File: src/rtl/uart_rx_os.sv
// Oversampling UART receiver: 2-flop synchroniser, tick generator, 3-sample majority vote,
// runtime parity/stop-bit selection, glitch and break detection, valid/ready holding register.
module uart_rx_os #(
    parameter int DataLength  = 8,
    parameter int Oversample  = 16,
    parameter int ClkDivWidth = 16
) (
    input  logic                   i_clk,
    input  logic                   i_rst_n,
    input  logic                   i_rx,
    input  logic [ClkDivWidth-1:0] i_clk_div,
    input  logic [1:0]             i_parity_mode,
    input  logic                   i_two_stop,
    output logic [DataLength-1:0]  o_data,
    output logic                   o_valid,
    input  logic                   i_ready,
    output logic                   o_frame_err,
    output logic                   o_parity_err,
    output logic                   o_overrun,
    input  logic                   i_clr_overrun,
    output logic                   o_break,
    output logic                   o_busy
);

    localparam int SW = $clog2(Oversample);
    localparam int BW = $clog2(DataLength + 1);
    // The n-th tick of a bit is the one seen while s_cnt == n-1.
    localparam logic [SW-1:0] SMidM2 = SW'(Oversample / 2 - 2);
    localparam logic [SW-1:0] SMidM1 = SW'(Oversample / 2 - 1);
    localparam logic [SW-1:0] SMid   = SW'(Oversample / 2);
    localparam logic [SW-1:0] SLast  = SW'(Oversample - 1);
    localparam logic [BW-1:0] BLast  = BW'(DataLength - 1);

    typedef enum logic [2:0] {
        S_IDLE, S_START, S_DATA, S_PARITY, S_STOP, S_BRKWAIT
    } state_t;

    state_t                 r_state;
    logic                   r_sync1, r_sync2, r_rx_prev;
    logic [ClkDivWidth-1:0] r_tick_cnt;
    logic [SW-1:0]          r_s_cnt;
    logic [BW-1:0]          r_bit_cnt;
    logic [DataLength-1:0]  r_shift;
    logic                   r_smp0, r_smp1;
    logic                   r_par_en, r_odd, r_two;
    logic                   r_par_bit, r_par_err, r_ferr, r_stop2;

    logic w_rx_s, w_idle, w_fall, w_tick, w_bitclk, w_vote_now, w_bit_end;
    logic w_vote, w_break, w_ferr_final;

    assign w_rx_s       = r_sync2;
    assign w_idle       = (r_state == S_IDLE);
    assign w_fall       = r_rx_prev & ~r_sync2;
    assign w_tick       = (r_tick_cnt >= i_clk_div);
    assign w_bitclk     = w_tick && (r_state != S_IDLE) && (r_state != S_BRKWAIT);
    assign w_vote_now   = w_bitclk && (r_s_cnt == SMid);
    assign w_bit_end    = w_bitclk && (r_s_cnt == SLast);
    assign w_vote       = (r_smp0 & r_smp1) | (r_smp0 & w_rx_s) | (r_smp1 & w_rx_s);
    assign w_break      = (r_shift == '0) && !(r_par_en && r_par_bit) && !w_vote;
    assign w_ferr_final = r_ferr | ~w_vote;
    assign o_busy       = ~w_idle;

    always_ff @(posedge i_clk or negedge i_rst_n) begin
        if (!i_rst_n) begin
            r_sync1   <= 1'b1;
            r_sync2   <= 1'b1;
            r_rx_prev <= 1'b1;
        end else begin
            r_sync1   <= i_rx;
            r_sync2   <= r_sync1;
            r_rx_prev <= r_sync2;
        end
    end

    // Restarting the divider on the start edge phase-aligns every later sample to it.
    always_ff @(posedge i_clk or negedge i_rst_n) begin
        if (!i_rst_n) begin
            r_tick_cnt <= '0;
        end else if ((w_idle && w_fall) || w_tick) begin
            r_tick_cnt <= '0;
        end else begin
            r_tick_cnt <= r_tick_cnt + ClkDivWidth'(1);
        end
    end

    always_ff @(posedge i_clk or negedge i_rst_n) begin
        if (!i_rst_n) begin
            r_state      <= S_IDLE;
            r_s_cnt      <= '0;
            r_bit_cnt    <= '0;
            r_shift      <= '0;
            r_smp0       <= 1'b1;
            r_smp1       <= 1'b1;
            r_par_en     <= 1'b0;
            r_odd        <= 1'b0;
            r_two        <= 1'b0;
            r_par_bit    <= 1'b0;
            r_par_err    <= 1'b0;
            r_ferr       <= 1'b0;
            r_stop2      <= 1'b0;
            o_data       <= '0;
            o_valid      <= 1'b0;
            o_frame_err  <= 1'b0;
            o_parity_err <= 1'b0;
            o_overrun    <= 1'b0;
            o_break      <= 1'b0;
        end else begin
            o_break <= 1'b0;
            if (o_valid && i_ready) o_valid <= 1'b0;
            if (i_clr_overrun) o_overrun <= 1'b0;
            if (w_bitclk) r_s_cnt <= (r_s_cnt == SLast) ? '0 : r_s_cnt + SW'(1);
            if (w_bitclk && r_s_cnt == SMidM2) r_smp0 <= w_rx_s;
            if (w_bitclk && r_s_cnt == SMidM1) r_smp1 <= w_rx_s;

            case (r_state)
                S_IDLE: begin
                    if (w_fall) begin
                        r_state   <= S_START;
                        r_s_cnt   <= '0;
                        r_bit_cnt <= '0;
                        r_par_en  <= i_parity_mode[1];
                        r_odd     <= i_parity_mode[0];
                        r_two     <= i_two_stop;
                        r_par_bit <= 1'b0;
                        r_par_err <= 1'b0;
                        r_ferr    <= 1'b0;
                        r_stop2   <= 1'b0;
                    end
                end
                S_START: begin
                    if (w_vote_now && w_vote) r_state <= S_IDLE;
                    else if (w_bit_end) r_state <= S_DATA;
                end
                S_DATA: begin
                    if (w_vote_now) r_shift <= {w_vote, r_shift[DataLength-1:1]};
                    if (w_bit_end) begin
                        if (r_bit_cnt == BLast) begin
                            r_bit_cnt <= '0;
                            r_state   <= r_par_en ? S_PARITY : S_STOP;
                        end else begin
                            r_bit_cnt <= r_bit_cnt + BW'(1);
                        end
                    end
                end
                S_PARITY: begin
                    if (w_vote_now) begin
                        r_par_bit <= w_vote;
                        r_par_err <= (^r_shift) ^ w_vote ^ r_odd;
                    end
                    if (w_bit_end) r_state <= S_STOP;
                end
                S_STOP: begin
                    if (w_vote_now) begin
                        if (!r_stop2 && w_break) begin
                            o_break <= 1'b1;
                            r_state <= S_BRKWAIT;
                        end else if (r_two && !r_stop2) begin
                            r_ferr <= ~w_vote;
                        end else begin
                            // Completing at the final stop vote leaves half a bit to resync.
                            if (o_valid && !i_ready) begin
                                o_overrun <= 1'b1;
                            end else begin
                                o_data       <= r_shift;
                                o_frame_err  <= w_ferr_final;
                                o_parity_err <= r_par_en & r_par_err;
                                o_valid      <= 1'b1;
                            end
                            r_state <= S_IDLE;
                        end
                    end else if (w_bit_end) begin
                        r_stop2 <= 1'b1;
                    end
                end
                S_BRKWAIT: begin
                    if (w_rx_s) r_state <= S_IDLE;
                end
                default: r_state <= S_IDLE;
            endcase
        end
    end

endmodule

File: config.mk
export PLATFORM = ihp-sg13g2
export DESIGN_NAME = uart_rx_os
export DESIGN_NICKNAME = d
export VERILOG_FILES = /design/src/rtl/uart_rx_os.sv
export SDC_FILE = /design/constraint.sdc
export NUM_CORES = 1
export LEC_CHECK = 0
export ABC_CLOCK_PERIOD_IN_PS = 1900
export BUFFER_PORTS_ARGS = -buffer_cell sg13g2_buf_2
export CELL_PAD_IN_SITES_DETAIL_PLACEMENT = 0
export CELL_PAD_IN_SITES_GLOBAL_PLACEMENT = 2
export CORE_UTILIZATION = 37
export CTS_BUF_LIST = sg13g2_buf_8
export DETAILED_ROUTE_END_ITERATION = 12
export GPL_TIMING_DRIVEN = 0
export PLACE_DENSITY = 0.9
export SYNTH_ARGS = -nofsm -noshare
export SYNTH_HDL_FRONTEND = slang
export SYNTH_SLANG_ARGS = --single-unit
File: constraint.sdc
create_clock -name i_clk -period 1.9 [get_ports i_clk]
set_input_delay 0.38 -clock i_clk [delete_from_list [all_inputs] [get_ports i_clk]]
set_output_delay 0.38 -clock i_clk [all_outputs]
set_load 0.1 [all_outputs]
---- Word-level counts from Yosys, hierarchy flattened ----
Index checks and enable logic that the tools add are counted.
cells by class
  magnitude comparators ................... 1
  multipliers ............................. 0
  bitwise gates (word level) .............. 16
  muxes and demuxes ....................... 48
  reduce and logical (&&, ||, !) cells .... 35
  $add $sub $neg .......................... 3
  divide/modulo/power cells ............... 0
  equality and inequality tests ........... 24
  shift-type cells ........................ 0
operator list
  cell                   number
  $mux 3                 11
  $mux 4                 7
  $mux 1                 23
  $ne 2x2->1 const B     10
  $pmux 3 s6             1
  $add 16x1->16 const B  1
  $ge 16x16->1           1
  $mux 16                1
  $logic_and 1x1->1      15
  $eq 4x3->1 const B     3
  $reduce_and 5->1       2
  $ne 3x3->1 const B     3
  $add 4x1->4 const B    2
  $eq 4x4->1 const B     2
  $logic_not 8->1        1
  $pmux 1 s2             4
  $pmux 4 s2             1
  $reduce_and 8->1       1
  $reduce_xor 8->1       1
  $eq 3x2->1 const B     2
  $eq 3x3->1 const B     2
  $not 1->1              6
  $reduce_and 3->1       2
  $reduce_bool 2->1      3
  11 further kinds       22
storage, ports and cells
  bits of input ports ..................... 24
  bits in registers ....................... 60
  bits in latches ......................... 0
  memory bits (writable) .................. 0
  memories ................................ 0
  output and inout port bits .............. 14
  logic and storage cells ................. 150
  memory bits (read-only) ................. 0

---- Longest topological paths before layout ----
Gate-level depths: netlist of the first run.
  word-level depth ........................ 9
  depth in mapped cells ................... 9
  gate-level depth less buffers ........... 8

---- Worst setup path before layout of the first run ----
OpenSTA, ideal clock, no wires.
  path kind ............................... input port to flip-flop
  start ................................... input port i_clk_div[8]
  end ..................................... register o_data[0]
  data required time ...................... 1776 ps
  buffers on the path ..................... 1
  slack ................................... 110 ps
  arrival ................................. 1666 ps
  stages .................................. 9
  setup time .............................. 124 ps
  cell sequence ........................... xor2_1 > a221oi_1 > nand4_1 > o21ai_1 > o21ai_1 > or4_1 > nand2b_2 > buf_8 > mux2_1
on the way
  longest elaborated chain between the ends .. 5
ends and longest elaborated chain
  element                            line  text
  start: declaration                 11    input logic [ClkDivWidth-1:0] i_clk_div,
  $ge 16x16->1                       54    assign w_tick = (r_tick_cnt >= i_clk_div);
  $logic_and 1x1->1 (2 in series)    55    assign w_bitclk = w_tick && (r_state != S_IDLE) && (r_state != S_BRKWAIT);
  $logic_and 1x1->1                  56    assign w_vote_now = w_bitclk && (r_s_cnt == SMid);
  $reduce_and 5->1 (no source line)  --
  end signal: assignment             164   o_data <= r_shift;
  end: declaration                   14    output logic [DataLength-1:0] o_data,
Every way passes these cells.
A chain may end at the register's enable or synchronous reset.

---- Worst setup path after layout of the first run ----
  start ................................... register r_tick_cnt[2]
  end ..................................... register r_state[0]
on the way
  longest elaborated chain between the ends .. 7
  elaborated cells between the ends (all ways) .. 13
  those cells by class .................... 1 x order compare; 4 x eq/ne; 2 x mux; 6 x reduce/logical
ends and longest elaborated chain
  element                                                          line  text
  start: declaration                                               40    logic [ClkDivWidth-1:0] r_tick_cnt;
  start signal: assignment                                         82    r_tick_cnt <= r_tick_cnt + ClkDivWidth'(1);
  $ge 16x16->1 *                                                   54
  $logic_and 1x1->1 * (2 in series)                                55
  $logic_and 1x1->1                                                56
  $logic_and 1x1->1                                                131   if (w_vote_now && w_vote) r_state <= S_IDLE;
  $ne 3x3->1 (no source line) or $mux 3 (tied branches)            --
  $reduce_and 8->1 (no source line) or $pmux 3 s6 (tied branches)  --
  end signal: assignment                                           139   r_state <= r_par_en ? S_PARITY : S_STOP;
  end: declaration                                                 38    state_t r_state;
Mark *: on every way between the ends. The rest lies on a longest branch, timed or not.

==> results of run 1 <==
## worst max-delay path by stage
stage / start / end / slack [ns] / cells after the start
finish: r_tick_cnt[2] / r_state[0] / 0.16 / 10
global route: r_tick_cnt[10] / r_tick_cnt[8] / 0.002 / 12
CTS: r_state[2] / o_frame_err / 0.003 / 11
detailed placement: i_clk_div[8] / o_data[4] / -0.49 / 11
global placement: i_clk_div[8] / o_frame_err / -0.25 / 10
floorplan: i_clk_div[8] / o_data[0] / 0.11 / 9
## synthesized netlist by cell type
cell | n | area, sq um
a22oi_1 | 4 | 43.39
nand2b_1 | 16 | 145.2
or4_1 | 2 | 29.03
nor3_1 | 10 | 90.72
nand2_1 | 27 | 196.0
a221oi_1 | 5 | 72.58
a21o_1 | 6 | 76.20
nor4_1 | 6 | 65.32
and2_1 | 8 | 72.58
nand3b_1 | 1 | 12.70
or3_1 | 2 | 25.40
nand3_1 | 9 | 81.65
inv_4 | 1 | 10.89
and3_1 | 1 | 12.70
buf_1 | 3 | 21.77
dfrbpq_1 | 60 | 2939
a21oi_1 | 6 | 54.43
nand4_1 | 3 | 32.66
nor2_2 | 1 | 10.89
buf_4 | 1 | 14.52
xor2_1 | 13 | 188.7
nor2_1 | 35 | 254.0
buf_2 | 1 | 9.072
nand2b_2 | 1 | 14.52
buf_8 | 1 | 23.59
xnor2_1 | 21 | 304.8
nor2b_1 | 7 | 63.50
inv_1 | 19 | 103.4
or2_1 | 4 | 36.29
and4_1 | 3 | 43.55
o21ai_1 | 23 | 208.7
mux2_1 | 26 | 471.7
nor3_2 | 1 | 16.33
## critical path: stages (launching register included)
cell and delay, ns:
dfrbpq_1 0.26, xor2_1 0.14, a221oi_1 0.05, a221oi_1 0.18, o21ai_1 0.09, buf_2 0.09
buf_1 0.11, nor2_1 0.22, o21ai_1 0.17, o21ai_1 0.10, mux2_1 0.20
## sequential cells by signal, indices dropped and copies added (netlist names)
name,flops
o_break,1
r_s_cnt,4
r_sync1,1
r_rx_prev,1
r_sync2,1
r_ferr,1
o_frame_err,1
r_two,1
r_stop2,1
o_data,8
r_shift,8
o_valid,1
r_bit_cnt,4
r_par_bit,1
r_tick_cnt,16
o_overrun,1
o_parity_err,1
r_odd,1
r_smp1,1
r_par_err,1
r_par_en,1
r_smp0,1
r_state,3
## kinds of logic after synthesis
family,after synthesis
xor gates and xnor gates,34
buffers and inverters,26
DFF,60
AOI/OAI and AO/OA,44
and+or+nand+nor,137
muxes,26
## stage by stage
step           cells  TNS, ns  worst slack, ns
2_1_floorplan    327        0           0.1105
3_3_place_gp     364   -3.513          -0.2458
3_5_place_dp     380   -6.740          -0.4865
4_1_cts          406        0         0.002592
5_1_grt          409        0         0.001638
6_report         409        0           0.1635
## layer usage
layer,wire length [um],up-vias,track usage
Metal4,70,0,0
Metal5,0,-,0
Metal2,5236,1084,0.1370
Metal1,-,1321,-
Metal3,4514,19,0.09085
## cell usage in the layout, fill, tap and decap left out
cell      instances
a21o_1            6
a21oi_1           6
a221oi_1          5
a22oi_1           4
and2_1            8
and3_1            1
and4_1            3
buf_1            23
buf_2            41
buf_4             2
buf_8            18
dfrbpq_1         60
inv_1            23
inv_4             1
mux2_1           26
nand2_1          27
nand2b_1         16
nand2b_2          1
nand3_1           9
nand3b_1          1
nand4_1           3
nor2_1           35
nor2_2            1
nor2b_1           7
nor3_1            9
nor3_2            2
nor4_1            5
nor4_2            1
o21ai_1          23
or2_1             4
or3_1             2
or4_1             2
xnor2_1          21
xor2_1           13
## power breakdown
part           internal [mW]  total [mW]  switching, mW
Combinational          0.220       0.516          0.296
Clock                  0.655        1.01          0.356
Sequential              1.94        2.04         0.0996
## layout make-up
cell class	instances	area, sq um	share of cell area
Timing Repair Buffer	61	522.5	0.07788
Multi-Input combinational cell	241	2642	0.3937
Inverter	20	114.3	0.01704
Clock buffer	17	401.0	0.05976
Clock inverter	4	21.77	0.003245
Sequential cell	60	2939	0.4381
Buffer	6	68.95	0.01028
## repair_timing
item,4_1_cts,5_1_grt
resized for setup,0,5
setup buffers,5,3
endpoints found under the setup margin,11,19
pin swaps,3,4
==> summary.md, run 1 <==
| Metric | Value |
|---|---|
| Status | finished with violations |
| Failing checks | fanout limit |
| Vias in the first global route | 2,603 |
| Drt pass-1 iters | 4 |
| First-pass GRT wire length | 16.22 mm |
| Die X-Extent | 159.6 um |
| Vias per cell | 5.927 |
| Max-fanout violation count | 1 |
| Worst slew pin tran | 0.4429 ns |
| GRT Util Overall | 0.05563 |
| # H-tree levels | 4 |
| Final Util | 0.4462 |
| Flop-to-flop setup slack | 0.16 ns |
| Initial DRC count | 121 |
| Initial Utilization | 0.3821 |
| Yosys Warn Count | 1 |
| Average size of a mapped cell | 17.57 sq um |
| Seq/Total Area, Yosys | 0.5115 |
| WP data required | 2.00 ns |
| VDD IR max | 6.484 mV |
| Final Max Slew Viols | 0 |
| Clk buf depth | 2 |
| TritonCTS Buffers | 17 |
| Final hold violation count | 0 |
| Die area | 25,480 sq um |
| Hold Path Class | reg -> reg |
| Hold Path End | r_sync2 |
| Largest family of logic cells by synthesized area | simple AND/OR/NAND/NOR gates |
| Pwr dens | 531.6 nW/um^2 |
| Final ANT Viol Nets | 0 |
| Clock root buffer | buf_8 |
| CTS Hold Bufs | 0 |
| P&R area growth vs syn | 16.77% |
| CP Launch Type | flip-flop |
| # DRC | 0 |
| Maximum fanout along the worst path | 6 |
| Worst r2r path cells | 10 |
| Compound-Gate Fraction of Synth Area | 0.07923 |
| Synthesized flop and latch total | 60 |
| Post-DP Area | 6198 sq um |
| Hold path depth | 0 |
| DR vias | 2,424 |
| Std cell rows | 32 |
| Hold Slack | 0.1947 ns |
| Worst skew pair latency | 0.22 ns |
| Syn nets | 351 |
| FMAX | 575.9 MHz |
| Cell area after synthesis | 5746 sq um |
| Tap cell count | 0 |
| Total wire length | 9.820 mm |
| Reg2reg start | r_tick_cnt[2] |
| Core area | 15,040 sq um |
| Count of different cell masters after synthesis | 33 |
| Unrepaired setup endpoints after global routing | false |
| Clock sinks | 60 |
| Post-synthesis simple-gate area fraction | 0.2094 |
| GP Congestion | 0.4978 |
| Crit path kind | reg -> reg |
| Die span in y | 159.6 um |
| Startpoint of the worst hold path | r_sync1 |
| XOR/XNOR share of the synthesized area | 0.08589 |
| Crit. End Element | flip-flop |
| Per-cell routed wire length | 24.01 um |
| Worst EP arrival | 1.84 ns |
| Largest net degree at the start of global routing | 17 |
| Share of cells above drive strength 1 | 0.1638 |
| TritonCTS clock tree | done |
| Finish-stage setup viols | 0 |
| Grt ovf | 0 |
| Final period utilization | 0.9140 |
| Reg clk slew, reported paths | 0.03 ns |
| # nets final | 431 |
| Slew HR | 0.8234 |
| Fin area | 6710 sq um |
| R2r endpoint | r_state[0] |
| Final Critical Period | 1.737 ns |
| LEAKAGE | 553.6 nW |
| I/O Pins | 38 |
| ANT cells | 0 |
| Detailed Place HPWL | 7.509 mm |
| Max-cap violations | 0 |
| Initial antenna violation count | 0 |
| Post-synthesis mux area share | 0.08210 |
| Total Power | 3.567 mW |
| Port-buffer cells | 37 |
| Mapped Cells | 327 |
| Worst Skew | 0.002987 ns |
| Fill cell count | 911 |
(Power assumes the default switching activity.)
==> run 2, diff against run 1 <==
ABC_AREA = 1   (was default)
CORE_UTILIZATION = 35   (was 37)
==> run 2 against run 1 <==
The run still ends with fanout limit unresolved. Critical path type is now in -> reg. Setup slack worse by 0.025 ns. Worst hold slack got worse by 0.0024 ns. Sequential share of layout area rose by 0.93 points. Largest power group unchanged. Non-clock buffer count down 3. Via count grew 7.2%. Highest routed layer unchanged. Cell area is 1.8% lower.
==> summary.md, run 2 <==
| Metric | Value |
|---|---|
| Status | finished with violations |
| Failing checks | fanout limit |
| Share of cells above drive strength 1 | 0.2152 (+0.05140) |
| P&R area growth vs syn | 16.91% |
| I/O Pins | 38 (unchanged) |
| Count of different cell masters after synthesis | 30 (-9.1%) |
| TritonCTS Buffers | 17 (unchanged) |
| WP data required | 1.99 ns (about the same) |
| Vias per cell | 5.650 (-4.7%) |
| Commonest non-fill, non-tap cell in the layout | nand2_1 |
| # nets final | 482 (+12%) |
| Port-buffer cells | 37 (unchanged) |
| Number of flip-flops under the largest register name | 16 (unchanged) |
| Drt pass-1 iters | 4 (unchanged) |
| Largest net degree at the start of global routing | 17 (unchanged) |
| Vias in the first global route | 2,727 (+4.8%) |
| Largest regs | r_tick_cnt (16), o_data (8), r_shift (8) |
| Setup WS post-layout | 0.1383 ns (-0.02513 ns) |
| Seq/Total Area, Yosys | 0.5218 (+0.01021) |
| Crit. End Element | flip-flop |
| Synthesized flop and latch total | 60 (unchanged) |
| CP Launch Type | input pin |
| Final hold violation count | 0 (unchanged) |
| Die X-Extent | 161.9 um (+1.4%) |
| Worst EP arrival | 1.86 ns (+0.02 ns) |
| Pre-CTS setup slack | -0.3056 ns (+0.1809 ns) |
| Top cell type's share of synthesized area | 0.5218 (+0.01021) |
| Final Critical Period | 1.762 ns (+0.02513 ns) |
| Clock sinks | 60 (unchanged) |
| # H-tree levels | 4 (unchanged) |
| VDD IR max | 8.899 mV (+37%) |
| Worst skew pair latency | 0.23 ns (about the same) |
| FMAX | 567.6 MHz (-1.4%) |
| Finish-stage setup viols | 0 (unchanged) |
| Total wire length | 9.648 mm (-1.8%) |
| GP Congestion | 0.4492 (-9.8%) |
| Final period utilization | 0.9272 (+0.01322) |
| Final ANT Viol Nets | 0 (unchanged) |
| Clock root buffer | buf_8 |
| Die span in y | 161.9 um (+1.4%) |
| CTS Hold Bufs | 0 (unchanged) |
| Storage element area | 2947 sq um (+0.25%) |
| Most frequent cells in the layout | 64 x nand2_1, 60 x inv_1, 56 x dfrbpq_1 |
| Multi-input logic area | 2275 sq um (-14%) |
| Largest Register | r_tick_cnt |
| Max-cap violations | 0 (unchanged) |
| Total Power | 3.537 mW (-0.84%) |
| Fill cell count | 1,015 (+11%) |
| Detailed Place HPWL | 7.498 mm (-0.15%) |
| Final Util | 0.4183 (-0.02794) |
| Worst Skew | 0.006216 ns (+0.003229 ns) |
| Yosys Warn Count | 1 (unchanged) |
| Slew HR | 0.8125 (-0.01082) |
| Startpoint of the worst hold path | r_sync1 |
| Area contributors post-synth | dfrbpq_1 52%, nand2_1 8.6%, inv_1 5.4% |
| Syn nets | 405 (+15%) |
| Unrepaired setup endpoints after global routing | false |
| Mapped Cells | 381 (+17%) |
| Core area | 15,750 sq um (+4.7%) |
| LEAKAGE | 597.1 nW (+7.9%) |
| GRT Util Overall | 0.05315 (-0.002480) |
| ANT cells | 0 (unchanged) |
| Average size of a mapped cell | 14.79 sq um (-16%) |
| Reg2reg start | r_tick_cnt[10] |
| Grt ovf | 0 (unchanged) |
| Per-cell routed wire length | 20.97 um (-13%) |
| Std cell rows | 33 (+3.1%) |
| Worst slew pin tran | 0.4700 ns (+0.02712 ns) |
| Worst Setup SP | i_clk_div[3] |
| # DRC | 0 (unchanged) |
| Reg clk slew, reported paths | 0.03 ns (about the same) |
| Hold Path Class | reg -> reg |
| Clk buf depth | 2 (unchanged) |
| Hold Slack | 0.1923 ns (-0.002409 ns) |
| Post-synth top cells | 67 x nand2_1, 60 x dfrbpq_1, 56 x inv_1 |
| Pwr dens | 537.0 nW/um^2 (+1.0%) |
| Maximum fanout along the worst path | 8 (+2) |
| Max-fanout violation count | 1 (unchanged) |
| Most used DFF post-synth | dfrbpq_1 |
| Setup tns final | 0 ns (unchanged) |
| Initial Utilization | 0.3578 (-0.02436) |
| Final Max Slew Viols | 0 (unchanged) |
| Tap cell count | 0 (unchanged) |
| Cell area after synthesis | 5634 sq um (-2.0%) |
| Most area-hungry cell type in the Yosys netlist | dfrbpq_1 |
| Most common cell in the synthesized netlist | nand2_1 |
| Initial antenna violation count | 0 (unchanged) |
| Die area | 26,200 sq um (+2.8%) |
| First-pass GRT wire length | 15.87 mm (-2.2%) |
| Crit path kind | in -> reg |
| DR vias | 2,599 (+7.2%) |
| Initial DRC count | 95 (-21%) |
| TritonCTS clock tree | done |
==> run 2: layer usage <==
layer   part of all wire  wire (um)  global-route usage
Metal5                 0          0                   0
Metal4             0.012        113                   0
Metal3              0.42       4082             0.08307
Metal2              0.57       5452              0.1355
==> run 2: per-stage QoR <==
step / area (sq um) / cells
4_1_cts: 6523 / 456
2_1_floorplan: 5634 / 381
6_report: 6586 / 460
3_3_place_gp: 5969 / 418
3_5_place_dp: 6071 / 432
5_1_grt: 6586 / 460
==> run 2: timing repair <==
item,4_1_cts,5_1_grt
pin swaps,0,4
setup buffers,3,4
resized for setup,0,12
endpoints found under the setup margin,11,18
==> run 2: worst paths after layout <==
path	to	slack [ns]	cells past startpoint
min	r_sync2	0.19	0
max reg2reg	o_parity_err	0.17	15
min in group asynchronous	r_par_en	0.51	2
max in group asynchronous	r_shift[1]	0.76	4
min reg2reg	r_sync2	0.19	0
max	o_parity_err	0.14	21
==> run 2: critical path: stages <==
cell     delay [ns]
buf_2          0.07
inv_4          0.03
nor2_2         0.03
nor2_1         0.06
nand3_1        0.09
nand2_1        0.05
nand2_2        0.05
nand2_2        0.04
nand2_2        0.05
nand2_2        0.03
nand2_2        0.05
nand2_2        0.04
nand2_2        0.06
nand2_2        0.05
nand3_1        0.09
buf_4          0.11
nor4_2         0.21
nand2_2        0.10
buf_4          0.09
buf_4          0.10
o21ai_1        0.10
==> run 2: report_power, final <==
group | internal (mW) | switching [mW]
Sequential | 1.90 | 0.0701
Clock | 0.655 | 0.364
Combinational | 0.200 | 0.350
==> run 2: cells by family (layout without fill, tap and decap cells) <==
logic type,count (synthesis),after routing,synth area share
and+or+nand+nor,186,186,0.2834
buffers and inverters,70,149,0.07633
DFF,60,60,0.5218
AOI/OAI and AO/OA,55,55,0.09273
xor gates and xnor gates,10,10,0.02577
==> run 2: area by class of cell <==
| cell class | instances | area share |
|---|---|---|
| Timing Repair Buffer | 58 | 0.07769 |
| Sequential cell | 60 | 0.4474 |
| Clock inverter | 4 | 0.003306 |
| Inverter | 64 | 0.05620 |
| Multi-Input combinational cell | 251 | 0.3455 |
| Clock buffer | 17 | 0.06088 |
| Buffer | 6 | 0.009091 |
==> run 3, diff against run 2 <==
CORE_ASPECT_RATIO = 0.75   (was default)
==> run 3 against run 2 <==
The run still ends with fanout limit unresolved. Sequential share of layout area shrank 0.17 points. Critical path depth is the same. Maximum frequency grew 2.3%. Clock-buffer cell count is the same. Register-to-register slack gained 0.02 ns. Non-clock buffer count grew 4. First-iteration DRC count shrank 23%. Global-route usage shrank 0.31 points.
==> summary.md, run 3 (synthesis gave the netlist of run 2 again) <==
| Metric | Value |
|---|---|
| Crit path buf inv count | 5 (unchanged) |
| Fill cell count | 985 (-3.0%) |
| I/O Pins | 38 (unchanged) |
| Reg clk slew, reported paths | 0.03 ns (about the same) |
| P&R area growth vs syn | 17.29% |
| Cell family with most CP delay | simple AND/OR/NAND/NOR gates |
| Share of cells above drive strength 1 | 0.2134 (-0.001855) |
| Clock sinks | 60 (unchanged) |
| GP Congestion | 0.4678 (+4.1%) |
| Final ANT Viol Nets | 0 (unchanged) |
| ANT cells | 0 (unchanged) |
| TritonCTS clock tree | done |
| Total wire length | 9.322 mm (-3.4%) |
| VDD IR max | 5.724 mV (-36%) |
| Seq pwr share | 0.562 (+0.006) |
| FMAX | 580.6 MHz (+2.3%) |
| Failing checks | fanout limit |
| Initial DRC count | 73 (-23%) |
| WP data required | 2.00 ns (about the same) |
| # nets final | 486 (+0.83%) |
| Flop-to-flop setup slack | 0.19 ns (+0.02 ns) |
| Worst r2r path cells | 16 (+1) |
| Slew HR | 0.8051 (-0.007417) |
| Tap cell count | 0 (unchanged) |
| Reg2reg start | r_tick_cnt[11] |
| Crit. End Element | flip-flop |
| Combinational power share | 0.153 (-0.002) |
| Detailed Place HPWL | 7.270 mm (-3.0%) |
| Per-cell routed wire length | 20.09 um (-4.2%) |
| Worst skew pair latency | 0.22 ns (about the same) |
| Final hold violation count | 0 (unchanged) |
| Drt pass-1 iters | 4 (unchanged) |
| First-pass GRT wire length | 15.22 mm (-4.1%) |
| Number of flip-flops under the largest register name | 16 (unchanged) |
| GRT Util Overall | 0.05010 (-0.003056) |
| Largest regs | r_tick_cnt (16), o_data (8), r_shift (8) |
| Commonest non-fill, non-tap cell in the layout | nand2_1 |
| LEAKAGE | 578.9 nW (-3.1%) |
| WL Metal2 | 4.702 mm (-14%) |
| Status | finished with violations |
| Grt ovf | 0 (unchanged) |
| Metal3 WL | 4.541 mm (+11%) |
| Hold path depth | 0 (unchanged) |
| Vias in the first global route | 2,702 (-0.92%) |
| Worst EP arrival | 1.82 ns (-0.04 ns) |
| Hold Path End | r_sync2 |
| Pwr dens | 531.1 nW/um^2 (-1.1%) |
| TritonCTS Buffers | 17 (unchanged) |
| Finish-stage setup viols | 0 (unchanged) |
| Crit path kind | in -> reg |
| Pre-CTS setup slack | -0.3057 ns (-0.00002900 ns) |
| Largest net degree at the start of global routing | 17 (unchanged) |
| Sw Share | 0.2165 (-0.005061) |
| Final Max Slew Viols | 0 (unchanged) |
| R2r endpoint | r_shift[6] |
| Startpoint of the worst hold path | r_sync1 |
| Initial antenna violation count | 0 (unchanged) |
| Maximum fanout along the worst path | 8 (unchanged) |
| # DRC | 0 (unchanged) |
| CP Cell Sequence | buf_2, inv_4, nor2_2, nor2_1, nand3_1, nand2_1, nand2_1, nand2_1, nand2_1, nand2_2, nand2_2, nand2_2, nand2_2, nand2_2, nand3_1, buf_2, nor2_2, buf_2, buf_2, nand2_1, o21ai_1 |
| Die area | 26,290 sq um (+0.35%) |
| DR vias | 2,530 (-2.7%) |
| Vias per cell | 5.453 (-3.5%) |
| CP max-delay cell | nand3_1 |
| Core area | 15,440 sq um (-1.9%) |
| Clock root buffer | buf_8 |
| Storage element area | 2945 sq um (about the same) |
| Final Critical Period | 1.722 ns (-0.03922 ns) |
| Hold Path Class | reg -> reg |
| Max-fanout violation count | 1 (unchanged) |
| Port-buffer cells | 37 (unchanged) |
| Largest Register | r_tick_cnt |
| Die X-Extent | 181.5 um (+12%) |
| CP peak stage delay | 0.13 ns (-0.08 ns) |
| Initial Utilization | 0.3648 (+0.007019) |
| Clock share of power | 0.285 (-0.003) |
| Max-cap violations | 0 (unchanged) |
| Worst slew pin tran | 0.4886 ns (+0.01860 ns) |
| Clk buf depth | 2 (unchanged) |
| Final period utilization | 0.9065 (-0.02064) |
| # H-tree levels | 4 (unchanged) |
| Net switching power figure | 0.7597 mW (-3.0%) |
| Multi-input logic area | 2272 sq um (-0.16%) |
| Worst Skew | 0.007938 ns (+0.001722 ns) |
| Wire length on Metal4 | 78 um (-31%) |
| P_int | 2.749 mW (-0.13%) |
| Most frequent cells in the layout | 65 x nand2_1, 59 x inv_1, 57 x dfrbpq_1 |
| Std cell rows | 28 (-15%) |
| Hold Slack | 0.1927 ns (+0.0004660 ns) |
| Setup WS post-layout | 0.1776 ns (+0.03922 ns) |
| Unrepaired setup endpoints after global routing | false |
| Die span in y | 144.9 um (-10%) |
| CP Launch Type | input pin |
[run 3: cell types whose count changed in the layout (fill, tap and decap cells not counted), sizes merged]
cell	change
buf	+4
[run 3: what timing repair did]
item | in CTS | in global routing
hold buffers | 0 | 0
endpoints found under the setup margin | 10 | 23
setup buffers | 2 | 9
pin swaps | 0 | 5
resized for setup | 0 | 12
[run 3: power by group through the flow]
stage / Clock (mW) / Combinational [mW] / Sequential (mW)
2_1_floorplan: 0 / 0.399 / 1.96
3_3_place_gp: 0 / 0.518 / 1.98
3_5_place_dp: 0 / 0.533 / 1.98
4_1_cts: 1.02 / 0.540 / 1.97
5_1_grt: 1.08 / 0.613 / 1.99
6_report: 0.999 / 0.538 / 1.97
[run 3: worst register-to-register path, stage by stage, from the launching register on]
cell      delay, ns
dfrbpq_1       0.22
inv_4          0.04
nand2_2        0.04
inv_2          0.03
nor4_2         0.14
and4_1         0.17
nand2_2        0.06
nand2_2        0.03
nand2_2        0.06
nand2_2        0.06
nand3_1        0.13
buf_2          0.13
nor2_2         0.12
buf_2          0.13
buf_2          0.13
nand2_1        0.07
o21ai_1        0.04
[run 3: layer usage]
layer	track usage	share of wire
Metal2	0.1098	0.50
Metal3	0.09200	0.49
Metal4	0	0.0084
Metal5	0	0
[run 3: worst max path at each step]
stage,from,slack (ns),cells past startpoint,endpoint
after global routing,r_tick_cnt[3],0.0006,18,r_bit_cnt[1]
after floorplan,i_clk_div[3],0.24,18,o_frame_err
final,i_clk_div[3],0.18,21,r_shift[6]
after CTS,r_tick_cnt[2],0.05,18,r_state[0]
after detailed placement,i_clk_div[3],-0.31,20,o_data[5]
after global placement,i_clk_div[3],-0.14,19,o_parity_err
[run 3: metrics by stage]
stage / utilization / cell area, sq um / power, mW / instances / TNS [ns]
after floorplan: - / 5634 / 2.359 / 381 / 0
after global placement: 0.3865 / 5969 / 2.496 / 418 / -2.536
after detailed placement: 0.3931 / 6071 / 2.517 / 432 / -4.777
after CTS: 0.4215 / 6510 / 3.528 / 455 / 0
after global routing: 0.4279 / 6608 / 3.687 / 464 / 0
final: 0.4279 / 6608 / 3.509 / 464 / 0
[run 3: area by class of cell]
| cell class | count | area share |
|---|---|---|
| Buffer | 6 | 0.009061 |
| Inverter | 64 | 0.05629 |
| Clock inverter | 4 | 0.003295 |
| Sequential cell | 60 | 0.4456 |
| Multi-Input combinational cell | 251 | 0.3438 |
| Timing Repair Buffer | 62 | 0.08127 |
| Clock buffer | 17 | 0.06068 |
